`config.mk`:
```
export PLATFORM = ihp-sg13g2
export DESIGN_NAME = mux_nx1_rr
export DESIGN_NICKNAME = d
export VERILOG_FILES = /design/src/rtl/mux_pkg.sv /design/src/rtl/mux_nx1_rr_arbiter.sv /design/src/rtl/mux_nx1_rr.sv
export SDC_FILE = /design/constraint.sdc
export NUM_CORES = 1
export LEC_CHECK = 0
export BUFFER_PORTS_ARGS = -buffer_cell sg13g2_buf_1
export CORE_MARGIN = 18
export CORE_UTILIZATION = 42
export CTS_CLUSTER_SIZE = 6
export DETAILED_ROUTE_END_ITERATION = 7
export HOLD_SLACK_MARGIN = 0.03
export PLACE_DENSITY = 0.77
export SYNTH_ARGS = -nofsm -noshare
export SYNTH_HDL_FRONTEND = slang
export SYNTH_SLANG_ARGS = --single-unit
```
`constraint.sdc`:
```
create_clock -name clk -period 1 [get_ports clk]
set_input_delay 0.2 -clock clk [delete_from_list [all_inputs] [get_ports clk]]
set_output_delay 0.2 -clock clk [all_outputs]
set_load 0.03 [all_outputs]
```
`src/rtl/mux_pkg.sv`:
```
// Shared definitions for the N:1 round-robin stream mux family:
// default sizing, the packet-lock state type and the wrap-around index helper.
package mux_pkg;

  localparam int N_CH_DEF  = 4;
  localparam int WIDTH_DEF = 8;

  typedef enum logic {
    ARB  = 1'b0,
    LOCK = 1'b1
  } lock_state_t;

  // Successor of idx in a ring of n entries (n-1 wraps to 0, any n >= 2).
  function automatic int next_idx(input int idx, input int n);
    return (idx + 1 >= n) ? 0 : idx + 1;
  endfunction

endpackage

```
`src/rtl/mux_nx1_rr_arbiter.sv`:
```
// Combinational round-robin arbiter: the first requester at or after ptr
// (wrapping modulo N_CH) wins. Works for any N_CH >= 2, power of two or not.
module rr_arbiter #(
  parameter int N_CH  = 4,
  parameter int SEL_W = $clog2(N_CH)
) (
  input  logic [N_CH-1:0]  req,
  input  logic [SEL_W-1:0] ptr,
  output logic [N_CH-1:0]  grant,
  output logic [SEL_W-1:0] grant_idx,
  output logic             any_req
);

  int   idx;
  logic hit;

  // Walk the ring starting at ptr; idx visits every channel exactly once,
  // so each grant bit is written exactly once per evaluation.
  always_comb begin
    grant     = '0;
    grant_idx = '0;
    any_req   = 1'b0;
    idx       = 0;
    hit       = 1'b0;
    for (int k = 0; k < N_CH; k++) begin
      idx        = int'(ptr) + k;
      idx        = (idx >= N_CH) ? idx - N_CH : idx;
      hit        = !any_req && req[idx];
      grant[idx] = hit;
      grant_idx  = hit ? SEL_W'(idx) : grant_idx;
      any_req    = any_req | req[idx];
    end
  end

endmodule

```
`src/rtl/mux_nx1_rr.sv`:
```
// N-channel valid/ready stream mux with round-robin arbitration and a single
// registered output stage. Optional packet locking (whole packets from one
// channel, delimited by in_last) is enabled with the macro MUX_PKT_LOCK_EN.
module mux_nx1_rr
  import mux_pkg::*;
#(
  parameter int N_CH  = N_CH_DEF,
  parameter int WIDTH = WIDTH_DEF,
  parameter int SEL_W = $clog2(N_CH)
) (
  input  logic                  clk,
  input  logic                  rst,
  input  logic [N_CH*WIDTH-1:0] in_data,
  input  logic [N_CH-1:0]       in_valid,
  output logic [N_CH-1:0]       in_ready,
  input  logic [N_CH-1:0]       in_last,
  output logic [WIDTH-1:0]      out_data,
  output logic                  out_valid,
  input  logic                  out_ready,
  output logic [SEL_W-1:0]      out_sel,
  output logic                  out_last
);

  logic             load;
  logic             xfer;
  logic [N_CH-1:0]  req;
  logic [N_CH-1:0]  grant;
  logic [SEL_W-1:0] grant_idx;
  logic [SEL_W-1:0] ptr;
  logic             any_req;
  logic [WIDTH-1:0] sel_data;
  logic             sel_last;

  // Output register can accept a beat when empty or when drained this cycle.
  assign load = !out_valid || out_ready;
  assign xfer = load && any_req;

  rr_arbiter #(
    .N_CH  (N_CH),
    .SEL_W (SEL_W)
  ) u_arb (
    .req       (req),
    .ptr       (ptr),
    .grant     (grant),
    .grant_idx (grant_idx),
    .any_req   (any_req)
  );

  // Route the granted channel's data to the output register input.
  always_comb begin
    sel_data = in_data[int'(grant_idx)*WIDTH +: WIDTH];
  end

  // Ready goes only to the winner, only when the output can load; forced low
  // while rst is high so producers see no handshake during reset.
  always_comb begin
    in_ready = (rst || !load) ? '0 : grant;
  end

`ifdef MUX_PKT_LOCK_EN
  lock_state_t      state;
  lock_state_t      state_nxt;
  logic [SEL_W-1:0] lock_ch;
  logic [SEL_W-1:0] lock_nxt;

  assign sel_last = in_last[grant_idx];

  // Inside a packet only the locked channel may compete.
  always_comb begin
    req = '0;
    if (state == LOCK) begin
      req[lock_ch] = in_valid[lock_ch];
    end else begin
      req = in_valid;
    end
  end

  // Packet-lock state register.
  always_ff @(posedge clk or posedge rst) begin
    if (rst) begin
      state   <= ARB;
      lock_ch <= '0;
    end else begin
      state   <= state_nxt;
      lock_ch <= lock_nxt;
    end
  end

  // Enter LOCK on a non-final beat, leave on the final beat of the packet.
  always_comb begin
    state_nxt = state;
    lock_nxt  = lock_ch;
    case (state)
      ARB: begin
        if (xfer && !sel_last) begin
          state_nxt = LOCK;
          lock_nxt  = grant_idx;
        end else begin
          state_nxt = ARB;
        end
      end
      LOCK: begin
        if (xfer && sel_last) begin
          state_nxt = ARB;
        end else begin
          state_nxt = LOCK;
        end
      end
      default: begin
        state_nxt = ARB;
        lock_nxt  = '0;
      end
    endcase
  end
`else
  logic unused_last;

  assign req         = in_valid;
  assign sel_last    = 1'b0;
  assign unused_last = ^in_last;
`endif

  // Output stage and priority pointer. The pointer moves past the winner on
  // every transfer; in LOCK the winner is lock_ch, so the packet's final beat
  // leaves ptr at lock_ch+1.
  always_ff @(posedge clk or posedge rst) begin
    if (rst) begin
      out_valid <= 1'b0;
      out_data  <= '0;
      out_sel   <= '0;
      out_last  <= 1'b0;
      ptr       <= '0;
    end else if (xfer) begin
      out_valid <= 1'b1;
      out_data  <= sel_data;
      out_sel   <= grant_idx;
      out_last  <= sel_last;
      ptr       <= SEL_W'(next_idx(int'(grant_idx), N_CH));
    end else if (load) begin
      out_valid <= 1'b0;
    end
  end

endmodule

```
# [Word-level counts from Yosys, hierarchy flattened]
# Cells that the tools add are included.
[op_classes] n_lt_le_gt_ge=13 mux=35 shift=1 bitwise=4 add_sub_neg=8 reduce_logical=16
[ops] operator="32-bit by 1-bit greater-or-equal comparator with 1-bit output (second input constant)" count=4
[ops] operator="32-bit by 4-bit < comparator with 1-bit output (second input constant)" count=4
[ops] operator="32-bit 2-to-1 mux" count=4
[ops] operator="32-bit by 4-bit greater-or-equal comparator with 1-bit output (second input constant)" count=3
[ops] operator="32-bit by 4-bit subtractor with 32-bit output (second input constant)" count=3
[ops] operator="32-bit by 6-bit indexed part select with 8-bit output" count=1
[ops] operator="1-bit 2-to-1 mux" count=14
[ops] operator="4-bit bitwise mux" count=3
[ops] operator="2-bit 2-to-1 mux" count=5
[ops] operator="1-bit binary-select mux with 2-bit select" count=4
[ops] operator="1-bit demux with 2-bit select" count=4
[ops] operator="1-bit logical AND" count=8
[ops] operator="2-bit by 1-bit adder with 3-bit output (second input constant)" count=2
[ops] operator="2-bit by 2-bit adder with 3-bit output (second input constant)" count=2
[ops] operator="1-bit zero test" count=5
[ops] operator="4-bit bitwise AND" count=1
[ops] operator="4-bit 2-to-1 mux" count=1
[ops] operator="2-bit by 3-bit subtractor with 4-bit output (second input constant)" count=1
[ops] operator="2-bit by 3-bit greater-or-equal comparator with 1-bit output (second input constant)" count=1
[ops] operator="3-bit greater-or-equal comparator (second input constant)" count=1
[ops] operator="1-bit bitwise OR" count=3
[ops] operator="1-bit logical OR" count=2
[ops] operator="2-bit nonzero test" count=1
[totals] regBits=13 wordCells=81 inputBits=43

# [Longest topological paths before layout]
# Gate-level depths: netlist (run 1).
[logic_depth] word_depth=14 ltp_mapped=7 ltp_nobuf=5

# [Cells and area by module]
# From an unflattened synthesis (run 1), not the netlist that was laid out.
[unflattened] cells_unflattened=85 area_unflattened_um2=1707.4
[modules_own_cells] module="mux_nx1_rr" area_per_inst_um2=1339.0 seq_area_each_um2=636.9 cells_each=49 n_inst=1
[modules_own_cells] module="rr_arbiter" area_per_inst_um2=368.3 seq_area_each_um2=0.0 cells_each=36 n_inst=1

# [Least setup slack after synthesis (run 1)]
# No wires, ideal clock.
[synth_timing] path_kind="reg-to-output" start="register ptr[1]" end="output port in_ready[1]" setup_slack_ns=-0.246 n_path_buf=2 path_stages_with_launch=7 t_arrival_ns=1.046 cell_sequence="dfrbpq_1 -> nand2b_1 -> a21oi_2 -> or3_1 -> buf_8 -> buf_8 -> nor3_1"
[synth_between] elab_chain_cells=12
[synth_lines] element="start, declared" line_no="mux_nx1_rr.sv:29" source="logic [SEL_W-1:0] ptr;"
[synth_lines] element="start signal, assigned" line_no="mux_nx1_rr.sv:138" source="ptr <= SEL_W'(next_idx(int'(grant_idx), N_CH));"
[synth_lines] element="parallel branches: the longest is 10 deep, another holds 32-bit by 4-bit subtractor with 32-bit output"
[synth_lines] element="4-bit bitwise mux (*)" line_no="mux_nx1_rr_arbiter.sv:29" source="grant[idx] = hit;"
[synth_lines] element="4-bit 2-to-1 mux (*)" line_no="mux_nx1_rr.sv:57" source="in_ready = (rst || !load) ? '0 : grant;"
[synth_lines] element="end, declared" line_no="mux_nx1_rr.sv:15" source="output logic [N_CH-1:0] in_ready,"
# Mark *: on every way between the ends. The select of a mux whose other input is x is not followed.

# [Worst setup path in the final report (run 1)]
[layout_timing] start="register ptr[1]" end="output port in_ready[3]"
# The elaborated chain is that of the path after synthesis.

==> flow_summary_export.csv, run 1 <==
group,metric,value,unit
clock_tree,htree_levels,1,
clock_tree,clk_latency,0.17,ns
clock_tree,clock-sinks,13,
die,num_rows,16,
cells_and_area,fill_cells,213,
die,fp.dieW,99.9,um
global_routing,grt_max_degree,9,
run,max_cap_violations,0,
clock_tree,cts_tree,"built",
global_routing,track_usage,6.64,%
global_routing,antenna_found_initial,0,
die,die-height,99.9,um
timing,worst_pin_slew,0.344,ns
clock_tree,numCtsBuffers,3,
logic_synthesis,syn_inst,115,
place,placed_area,2230,um2
logic_synthesis,yosysSeqAreaShare,37.2,%
global_routing,use_metal3,9.65,%
clock_tree,clk_pin_slew,0.07,ns
worst_setup_path,path_cells,"buf_1 -> buf_8 -> a21oi_1 -> or2_1 -> nor3_2 -> buf_8",
timing,skew,0.00415,ns
worst_setup_path,crit_type,"register to output port",
timing,slew_headroom,86.3,%
place,hpwl,4130,um
global_routing,grtUsagemetal4,0,%
cells_and_area,final_layout_size_suffix_gt1_share,19.4,%
global_routing,globalRoutemetal2Util,18.0,%
worst_setup_path,rrSetupSlack,-0.14,ns
power,p_leak,103,nW
worst_setup_path,worstPathRequired,0.80,ns
cells_and_area,syn_to_final_growth,41.6,%
logic_synthesis,ys_ff_latch,13,
worst_setup_path,cp.arrival,1.00,ns
logic_synthesis,syn-num-nets,158,
logic_synthesis,avgSynthCellArea,14.9,um2
worst_setup_path,worstPathBufferInverterCount,3,
worst_setup_path,cp_num_cells,6,
die,start_util,44.7,%
timing,slew_viol_final,0,
timing,fin_hold_ws,0.254,ns
logic_synthesis,synth_warnings,1,
global_routing,busiest_layer,"Metal2",
clock_tree,clockBufferDepth,2,
min_path,hold_class,"primary input to register",
die,io_pins,59,
worst_setup_path,cp_slowest_cell,"dfrbpq_2",
min_path,min_from,"in_data[16]",
place,post-place-ws,-0.261,ns
cells_and_area,multiInputGateArea,931,um2
worst_setup_path,critPathLaunch,"ptr[1]$_DFFE_PP0P_",
worst_setup_path,critical_path.top_delay_family,"buffers and inverters",
timing,setup_violations,15,
worst_setup_path,worst_setup_path_start_kind,"register",
worst_setup_path,cp_common_cell,"buf_8",
detailed_routing,drt_first_iter_violations,101,
cells_and_area,final_cells,201,
power,vdd_drop_max,0.00858,V
detailed_routing,vias,1132,
detailed_routing,drt_wl_total,4760,um
logic_synthesis,ys_types,26,
worst_setup_path,r2r_end,"out_data[7]$_DFFE_PP0P_",
timing,final.setup.worst_slack,-0.202,ns
clock_tree,root_buffer,"buf_2",
power,p_per_area,947,nW/um2
worst_setup_path,end_kind,"output port",
outcome,violations,"negative setup slack",
timing,drv_fanout,0,
worst_setup_path,r2r_cells,7,
place,gp_congestion,0.598,
detailed_routing,drt-pass1-iter-count,4,
cells_and_area,regArea,640,um2
timing,layout_min_cycle_time,1.20,ns
cells_and_area,n_antenna_cell,0,
detailed_routing,routedWlPerCell,23.7,um
die,taps,0,
detailed_routing,routed_via_density,5.63,
die,core_area,3830,um2
timing,rsz0062_at_grt,"true",
cells_and_area,nNetsFinal,245,
die,die_area,9980,um2
clock_tree,ctsHoldBuffers,0,
global_routing,grt_pass1_vias,1123,
worst_setup_path,cp_max_fo,5,
worst_setup_path,r2r_start,"ptr[1]$_DFFE_PP0P_",
worst_setup_path,cpPeakStageDelay,0.23,ns
timing,clock.fmax,0.832,GHz
global_routing,overflow,0,
detailed_routing,drc,0,
worst_setup_path,critPathCapture,"in_ready[3]",
place,dp_cells,191,
global_routing,grt_pass1_wl,7160,um
detailed_routing,ant_nets,0,
timing,min_period_over_period,120,%
timing,hold_viol,0,
place,portBuffers,53,
outcome,outcome,"finished with violations",
logic_synthesis,syn_area,1710,um2
cells_and_area,stdcell_area,2430,um2
cells in the mapped netlist:
master	n	area, um2
a21o_1	1	12.7
a21oi_1	2	18.1
a21oi_2	2	29.0
a221oi_1	9	131
a22oi_1	17	184
and2_1	16	145
and3_1	2	25.4
buf_1	1	7.26
buf_16	1	45.4
buf_2	2	18.1
buf_4	2	29.0
buf_8	2	47.2
dfrbpq_1	13	637
inv_1	5	27.2
nand2_1	5	36.3
nand2b_1	4	36.3
nor2_1	12	87.1
nor2_2	3	32.7
nor2b_1	2	18.1
nor3_1	2	18.1
nor4_2	1	21.8
o21ai_1	4	36.3
or2_1	4	36.3
or3_1	1	12.7
tielo	1	7.26
xnor2_1	1	14.5
worst min-delay path, stage by stage:
cell	delay, ns
buf_1	0.05
a22oi_1	0.07
a221oi_1	0.07
registers in the layout, indices dropped and copies added (netlist names):
| signal | flops |
|---|---|
| out_valid | 1 |
| out_sel | 2 |
| ptr | 2 |
| out_data | 8 |
cell usage in the layout (no fill, tap or decap), drive strengths merged:
| master | instances |
|---|---|
| buf | 93 |
| a22oi | 17 |
| and2 | 16 |
| nor2 | 15 |
| dfrbpq | 13 |
| a221oi | 9 |
| inv | 6 |
| nand2 | 5 |
| o21ai | 4 |
| or2 | 4 |
| nand2b | 4 |
| a21oi | 4 |
| nor3 | 2 |
| and3 | 2 |
| nor2b | 2 |
| nor4 | 1 |
| or3 | 1 |
| a21o | 1 |
| xnor2 | 1 |
| tielo | 1 |
layer usage:
layer / share of wire (%) / wire length, um
Metal3: 43 / 2050
Metal2: 53 / 2540
Metal5: 0.32 / 15
Metal4: 3.2 / 150
timing repair:
item / CTS / global route
resized for setup: 11 / 17
setup buffers: 6 / 2
setup endpoints to repair: 15 / 16
endpoints found under the hold margin: 0 / 0
pin swaps: 9 / 9
power by group:
| part | switching [mW] | internal, mW |
|---|---|---|
| clock | 0.101 | 0.0633 |
| combinational | 0.609 | 0.495 |
| sequential | 0.0801 | 0.950 |
| total | 0.790 | 1.51 |
logic make-up (layout without fill, tap and decap cells):
group                     after synthesis  in the layout  synth area share [%]
buffers and inverters                  13             99                  10.2
other                                   1              1                 0.423
AOI/OAI and AO/OA                      35             35                  24.0
DFF                                    13             13                  37.2
xor gates and xnor gates                1              1                 0.847
and+or+nand+nor                        52             52                  27.4
cell type report:
class                           instances  area share [%]
Multi-Input combinational cell         88            38.3
Sequential cell                        13            26.4
Timing Repair Buffer                   90            32.4
Clock buffer                            3            1.12
Inverter                                5            1.20
Clock inverter                          1           0.224
Tie cell                                1           0.299
worst min-delay path by stage:
stage | end | depth (start not counted) | slack (ns)
floorplan | ptr[1]$_DFFE_PP0P_ | 2 | 0.30
global placement | out_sel[0]$_DFFE_PP0P_ | 2 | 0.27
detailed placement | out_sel[0]$_DFFE_PP0P_ | 2 | 0.28
CTS | out_data[0]$_DFFE_PP0P_ | 3 | 0.25
global route | out_data[4]$_DFFE_PP0P_ | 3 | 0.25
finish | out_data[0]$_DFFE_PP0P_ | 3 | 0.25
metrics by stage:
stage / setup TNS, ns / utilization (%) / total power, mW
final: -2.03 / 63.4 / 2.30
after floorplan: -0.0992 / - / 1.76
after detailed placement: -3.10 / 58.3 / 2.00
after global routing: -3.16 / 63.4 / 2.44
after CTS: -2.16 / 61.2 / 2.21
after global placement: -1.92 / 58.3 / 1.95
Note: power is estimated with default switching activity, not from simulation.
==> run 2: changes to the inputs <==
--- a/config.mk
+++ b/config.mk
@@ -10,6 +10,7 @@
 export CORE_UTILIZATION = 42
 export CTS_CLUSTER_SIZE = 6
 export DETAILED_ROUTE_END_ITERATION = 7
+export GPL_TIMING_DRIVEN = 0
 export HOLD_SLACK_MARGIN = 0.03
 export PLACE_DENSITY = 0.77
 export SYNTH_ARGS = -nofsm -noshare
==> run 2 against run 1 <==
  * The flow still finishes with violations (negative setup slack)
  * Sequential share of layout area down 1.0 points
  * Register-to-register slack got worse by 0.13 ns
  * Die area unchanged
  * Sequential cell count unchanged
  * First-iteration DRC count shrank 28%
  * Non-clock buffer count is 9 lower
  * Final area up 4.0%
  * Critical path type unchanged
==> flow_summary_export.csv, run 2 (same netlist as run 1, synthesis figures left out) <==
group,metric,value,unit
place,portBuffers,53,
global_routing,overflow,0,
worst_setup_path,r2r_start,"ptr[1]$_DFFE_PP0P_",
detailed_routing,routed_via_density,5.83,
place,gp_congestion,0.604,
timing,skew,0.00647,ns
min_path,holdPathStages,3,
power,vdd_drop_max,0.0106,V
place,dp_cells,176,
detailed_routing,vias,1120,
cells_and_area,final_util,65.9,%
detailed_routing,drc,0,
power,p_switching,839,uW
cells_and_area,largest_reg_flops,8,
die,num_rows,16,
run,max_cap_violations,0,
die,die-height,99.9,um
worst_setup_path,path_cells,"nand2_1 -> nor2_1 -> or3_1 -> buf_16 -> buf_16 -> and3_1 -> buf_8",
place,hpwl,3810,um
worst_setup_path,end_kind,"output port",
power,p_int,1.66,mW
worst_setup_path,worstPathBufferInverterCount,3,
clock_tree,clk_latency,0.18,ns
timing,worst_pin_slew,0.343,ns
cells_and_area,reg_top3,"out_data (8), out_sel (2), ptr (2)",
timing,rsz0062_at_grt,"true",
worst_setup_path,cp.arrival,1.12,ns
global_routing,grt_max_degree,9,
die,taps,0,
worst_setup_path,crit_type,"register to output port",
place,post-place-ws,-0.454,ns
cells_and_area,regArea,640,um2
outcome,violations,"negative setup slack",
min_path,min_to,"out_valid$_DFFE_PP0P_",
detailed_routing,drt-metal2-wl,2460,um
min_path,hold_class,"primary input to register",
cells_and_area,multiInputGateArea,918,um2
worst_setup_path,r2r_cells,9,
cells_and_area,nNetsFinal,236,
detailed_routing,route.metal4.wl,149,um
global_routing,antenna_found_initial,0,
detailed_routing,drt-pass1-iter-count,4,
worst_setup_path,cpPeakStageDelay,0.23,ns
die,io_pins,59,
detailed_routing,routedWlPerCell,24.9,um
clock_tree,numCtsBuffers,3,
timing,final.setup.worst_slack,-0.319,ns
clock_tree,clock-sinks,13,
timing,min_period_over_period,132,%
timing,drv_fanout,0,
worst_setup_path,cp_slowest_cell,"dfrbpq_2",
clock_tree,clk_pin_slew,0.08,ns
global_routing,grt_pass1_vias,1120,
clock_tree,htree_levels,1,
timing,hold_viol,0,
die,fp.dieW,99.9,um
clock_tree,clockBufferDepth,2,
outcome,outcome,"finished with violations",
worst_setup_path,worst_setup_path_start_kind,"register",
timing,setup_violations,15,
power,p_per_area,992,nW/um2
clock_tree,root_buffer,"buf_2",
power,p_sw_share,33.5,%
worst_setup_path,rrSetupSlack,-0.27,ns
power,p_total,2.50,mW
detailed_routing,drt_first_iter_violations,73,
min_path,min_from,"out_ready",
power,sequentialPowerShare,41.0,%
power,power.share.clock,7.1,%
die,start_util,44.7,%
cells_and_area,final_common_cell,"buf_1",
clock_tree,cts_tree,"built",
cells_and_area,syn_to_final_growth,47.2,%
timing,clock.fmax,0.758,GHz
timing,slew_viol_final,0,
global_routing,grt_pass1_wl,7270,um
cells_and_area,top_register,"out_data",
worst_setup_path,critical_path.top_delay_family,"simple AND/OR/NAND/NOR gates",
cells_and_area,final_cells,192,
detailed_routing,dr_wl_metal3,2170,um
power,pwr-share-comb,51.9,%
worst_setup_path,cp_common_cell,"buf_16",
detailed_routing,ant_nets,0,
timing,slew_headroom,86.3,%
global_routing,track_usage,6.66,%
die,core_area,3830,um2
worst_setup_path,cp_max_fo,5,
cells_and_area,final_layout_size_suffix_gt1_share,18.8,%
die,die_area,9980,um2
detailed_routing,drt_wl_total,4780,um
worst_setup_path,worstPathRequired,0.80,ns
cells_and_area,n_antenna_cell,0,
power,p_leak,101,nW
cells_and_area,final_cell_mix,"buf_1, a22oi_1, and2_1",
worst_setup_path,r2r_end,"ptr[1]$_DFFE_PP0P_",
cells_and_area,fill_cells,206,
timing,layout_min_cycle_time,1.32,ns
[run 2: cell count changes in the layout (fill, tap and decap cells not counted)]
cell,delta
buf_4,-3
buf_8,+3
nand2_1,+1
buf_16,+4
or3_2,-1
buf_2,-3
or3_1,+1
nand2b_2,-1
nand2_2,-1
nand2b_1,+1
or2_2,-1
or2_1,+1
buf_1,-10
[run 2: through the flow]
stage	hold slack [ns]	area, um2	TNS (ns)
final	0.224	2520	-3.29
after global routing	0.225	2520	-4.56
after CTS	0.226	2410	-3.65
after detailed placement	0.279	2200	-5.31
after global placement	0.269	2140	-2.10
after floorplan	0.299	1750	-0.0992
[run 2: tightest hold or removal path: cells and delay by family]
| family | cells | cell delay (ns) |
|---|---|---|
| AND/OR/NAND/NOR | 2 | 0.12 |
| buffers and inverters | 1 | 0.06 |
[run 2: cell type report]
type	count	area share, %
Timing Repair Buffer	75	31.2
Clock buffer	3	1.08
Sequential cell	13	25.4
Inverter	5	1.15
Clock inverter	1	0.216
Buffer	6	4.31
Multi-Input combinational cell	88	36.4
Tie cell	1	0.288
[run 2: worst max-delay path by stage]
stage,start,endpoint,slack [ns],depth (start not counted)
after floorplan,ptr[1]$_DFFE_PP0P_,in_ready[1],-0.04,6
after global placement,in_valid[2],in_ready[2],-0.22,8
after detailed placement,in_valid[2],in_ready[2],-0.45,9
after CTS,ptr[1]$_DFFE_PP0P_,in_ready[2],-0.32,8
after global routing,ptr[1]$_DFFE_PP0P_,in_ready[2],-0.39,7
final,ptr[1]$_DFFE_PP0P_,in_ready[2],-0.32,7
[run 2: layer usage]
metal	vias to the layer above	GRT usage (%)	share of wire [%]
Metal5	-	0	0
Metal2	511	17.0	52
Metal4	0	0	3.1
Metal1	576	-	-
Metal3	33	10.4	45
[run 2: what timing repair did]
action                     in CTS  in global routing
setup endpoints to repair      16                 16
pin swaps                      11                 13
setup buffers                  11                  7
hold buffers                    0                  0
resized for setup              20                 20
[run 2: power groups by stage]
stage | combinational (mW) | clock (mW) | sequential [mW]
floorplan | 0.581 | 0 | 1.18
global placement | 0.959 | 0 | 1.04
detailed placement | 1.01 | 0 | 1.05
CTS | 1.18 | 0.174 | 1.02
global route | 1.40 | 0.197 | 1.04
finish | 1.30 | 0.178 | 1.03
==> run 3: changes to the inputs <==
--- a/config.mk
+++ b/config.mk
@@ -13,6 +13,7 @@
 export GPL_TIMING_DRIVEN = 0
 export HOLD_SLACK_MARGIN = 0.03
 export PLACE_DENSITY = 0.77
+export SKIP_LAST_GASP = 1
 export SYNTH_ARGS = -nofsm -noshare
 export SYNTH_HDL_FRONTEND = slang
 export SYNTH_SLANG_ARGS = --single-unit
==> run 3 against run 2 <==
  * The flow still finishes with violations (negative setup slack)
  * Cell count stayed put
  * Largest power group unchanged
  * Via count down 0.63%
  * Sequential cell count did not move
==> flow_summary_export.csv, run 3 (same netlist as run 1, synthesis figures left out) <==
group,metric,value,unit
timing,layout_min_cycle_time,1.32,ns
die,taps,0,
global_routing,grt_pass1_vias,1120,
timing,clock.fmax,0.759,GHz
cells_and_area,final_cell_mix,"buf_1, a22oi_1, and2_1",
run,max_cap_violations,0,
outcome,violations,"negative setup slack",
global_routing,grt_max_degree,9,
timing,fin_hold_ws,0.224,ns
cells_and_area,n_antenna_cell,0,
clock_tree,cts_tree,"built",
worst_setup_path,worstPathRequired,0.80,ns
min_path,hold_class,"primary input to register",
place,gp_congestion,0.604,
detailed_routing,routedWlPerCell,24.9,um
timing,min_period_over_period,132,%
clock_tree,clk_latency,0.18,ns
timing,hold_viol,0,
power,vdd_drop_max,0.0106,V
global_routing,antenna_found_initial,0,
die,io_pins,59,
worst_setup_path,cp_slowest_cell,"dfrbpq_2",
cells_and_area,regArea,640,um2
die,num_rows,16,
place,hpwl,3810,um
cells_and_area,final_common_cell,"buf_1",
power,p_per_area,991,nW/um2
worst_setup_path,crit_type,"register to output port",
outcome,outcome,"finished with violations",
cells_and_area,reg_top3,"out_data (8), out_sel (2), ptr (2)",
timing,setup_violations,15,
detailed_routing,routed_via_density,5.80,
detailed_routing,ant_nets,0,
worst_setup_path,cp_common_cell,"buf_16",
clock_tree,numCtsBuffers,3,
clock_tree,clk_pin_slew,0.08,ns
cells_and_area,nNetsFinal,236,
die,start_util,44.7,%
global_routing,overflow,0,
cells_and_area,final_layout_size_suffix_gt1_share,18.2,%
power,p_leak,101,nW
global_routing,grt_pass1_wl,7270,um
timing,slew_headroom,86.3,%
detailed_routing,drt_first_iter_violations,71,
clock_tree,htree_levels,1,
cells_and_area,top_register,"out_data",
cells_and_area,largest_reg_flops,8,
worst_setup_path,critical_path.top_delay_family,"simple AND/OR/NAND/NOR gates",
timing,worst_pin_slew,0.343,ns
timing,rsz0062_at_grt,"true",
timing,slew_viol_final,0,
timing,drv_fanout,0,
clock_tree,ctsHoldBuffers,0,
detailed_routing,drt-pass1-iter-count,4,
worst_setup_path,path_cells,"nand2_1 -> nor2_1 -> or3_1 -> buf_16 -> buf_16 -> and3_1 -> buf_8",
worst_setup_path,cpPeakStageDelay,0.23,ns
detailed_routing,drc,0,
global_routing,track_usage,6.66,%
die,die-height,99.9,um
place,portBuffers,53,
cells_and_area,multiInputGateArea,918,um2
timing,final.setup.worst_slack,-0.317,ns
worst_setup_path,cp_max_fo,5,
die,core_area,3830,um2
detailed_routing,vias,1113,
place,post-place-ws,-0.454,ns
die,die_area,9980,um2
clock_tree,clockBufferDepth,2,
worst_setup_path,worst_setup_path_start_kind,"register",
worst_setup_path,cp.arrival,1.12,ns
clock_tree,root_buffer,"buf_2",
cells_and_area,fill_cells,206,
worst_setup_path,worstPathBufferInverterCount,3,
worst_setup_path,end_kind,"output port",
detailed_routing,drt_wl_total,4780,um
die,fp.dieW,99.9,um
timing,skew,0.00642,ns
cells_and_area,syn_to_final_growth,47.1,%
clock_tree,clock-sinks,13,
run 3: cell types whose count changed in the layout (fill, tap and decap cells not counted):
cell	previous run	this run
buf_1	61	62
buf_2	9	8
run 3: final cells by class:
class / count / share of cell area, %
plain buffers: 6 / 4.32
flip-flops and latches: 13 / 25.4
clock buffers: 3 / 1.08
clock inverters: 1 / 0.216
inverters: 5 / 1.15
multi-input cells: 88 / 36.4
tie cells: 1 / 0.288
repair buffers: 75 / 31.2
run 3: layer usage:
metal / track usage, % / routed length [um] / part of all wire [%] / vias up
Metal5: 0 / 0 / 0 / -
Metal2: 17.0 / 2480 / 52 / 506
Metal4: 0 / 139 / 2.9 / 0
Metal1: - / - / - / 576
Metal3: 10.4 / 2160 / 45 / 31
run 3: path summary, 6_finish.rpt:
check | from | to | slack, ns | depth (start not counted)
worst max-delay path | ptr[1]$_DFFE_PP0P_ | in_ready[2] | -0.32 | 7
worst min-delay path | out_ready | out_valid$_DFFE_PP0P_ | 0.22 | 3
worst max register to register | ptr[1]$_DFFE_PP0P_ | ptr[1]$_DFFE_PP0P_ | -0.27 | 9
worst min register to register | out_sel[0]$_DFFE_PP0P_ | out_sel[0]$_DFFE_PP0P_ | 0.30 | 2
max in group asynchronous | rst | out_data[1]$_DFFE_PP0P_ | 0.47 | 3
min in group asynchronous | rst | ptr[0]$_DFFE_PP0P_ | 0.43 | 3
run 3: tightest hold or removal path: stages:
cell and delay (ns):
buf_1 0.06, nor2b_2 0.04, nand2b_1 0.08
run 3: power breakdown:
group / internal, mW / switching, mW
Sequential: 0.948 / 0.0787
Clock: 0.0637 / 0.114
Combinational: 0.650 / 0.646
Total: 1.66 / 0.839
run 3: timing repair:
action	CTS	global route
pin swaps	11	12
setup buffers	11	7
gates resized for setup	20	19
endpoints found under the setup margin	16	16
run 3: through the flow:
step,utilization (%),cells,total power [mW],area [um2],setup TNS [ns]
floorplan,-,115,1.76,1750,-0.0992
global placement,55.8,168,2.00,2140,-2.10
detailed placement,57.3,176,2.06,2200,-5.31
CTS,62.9,190,2.38,2410,-3.65
global route,65.8,192,2.64,2520,-4.56
finish,65.8,192,2.50,2520,-3.28
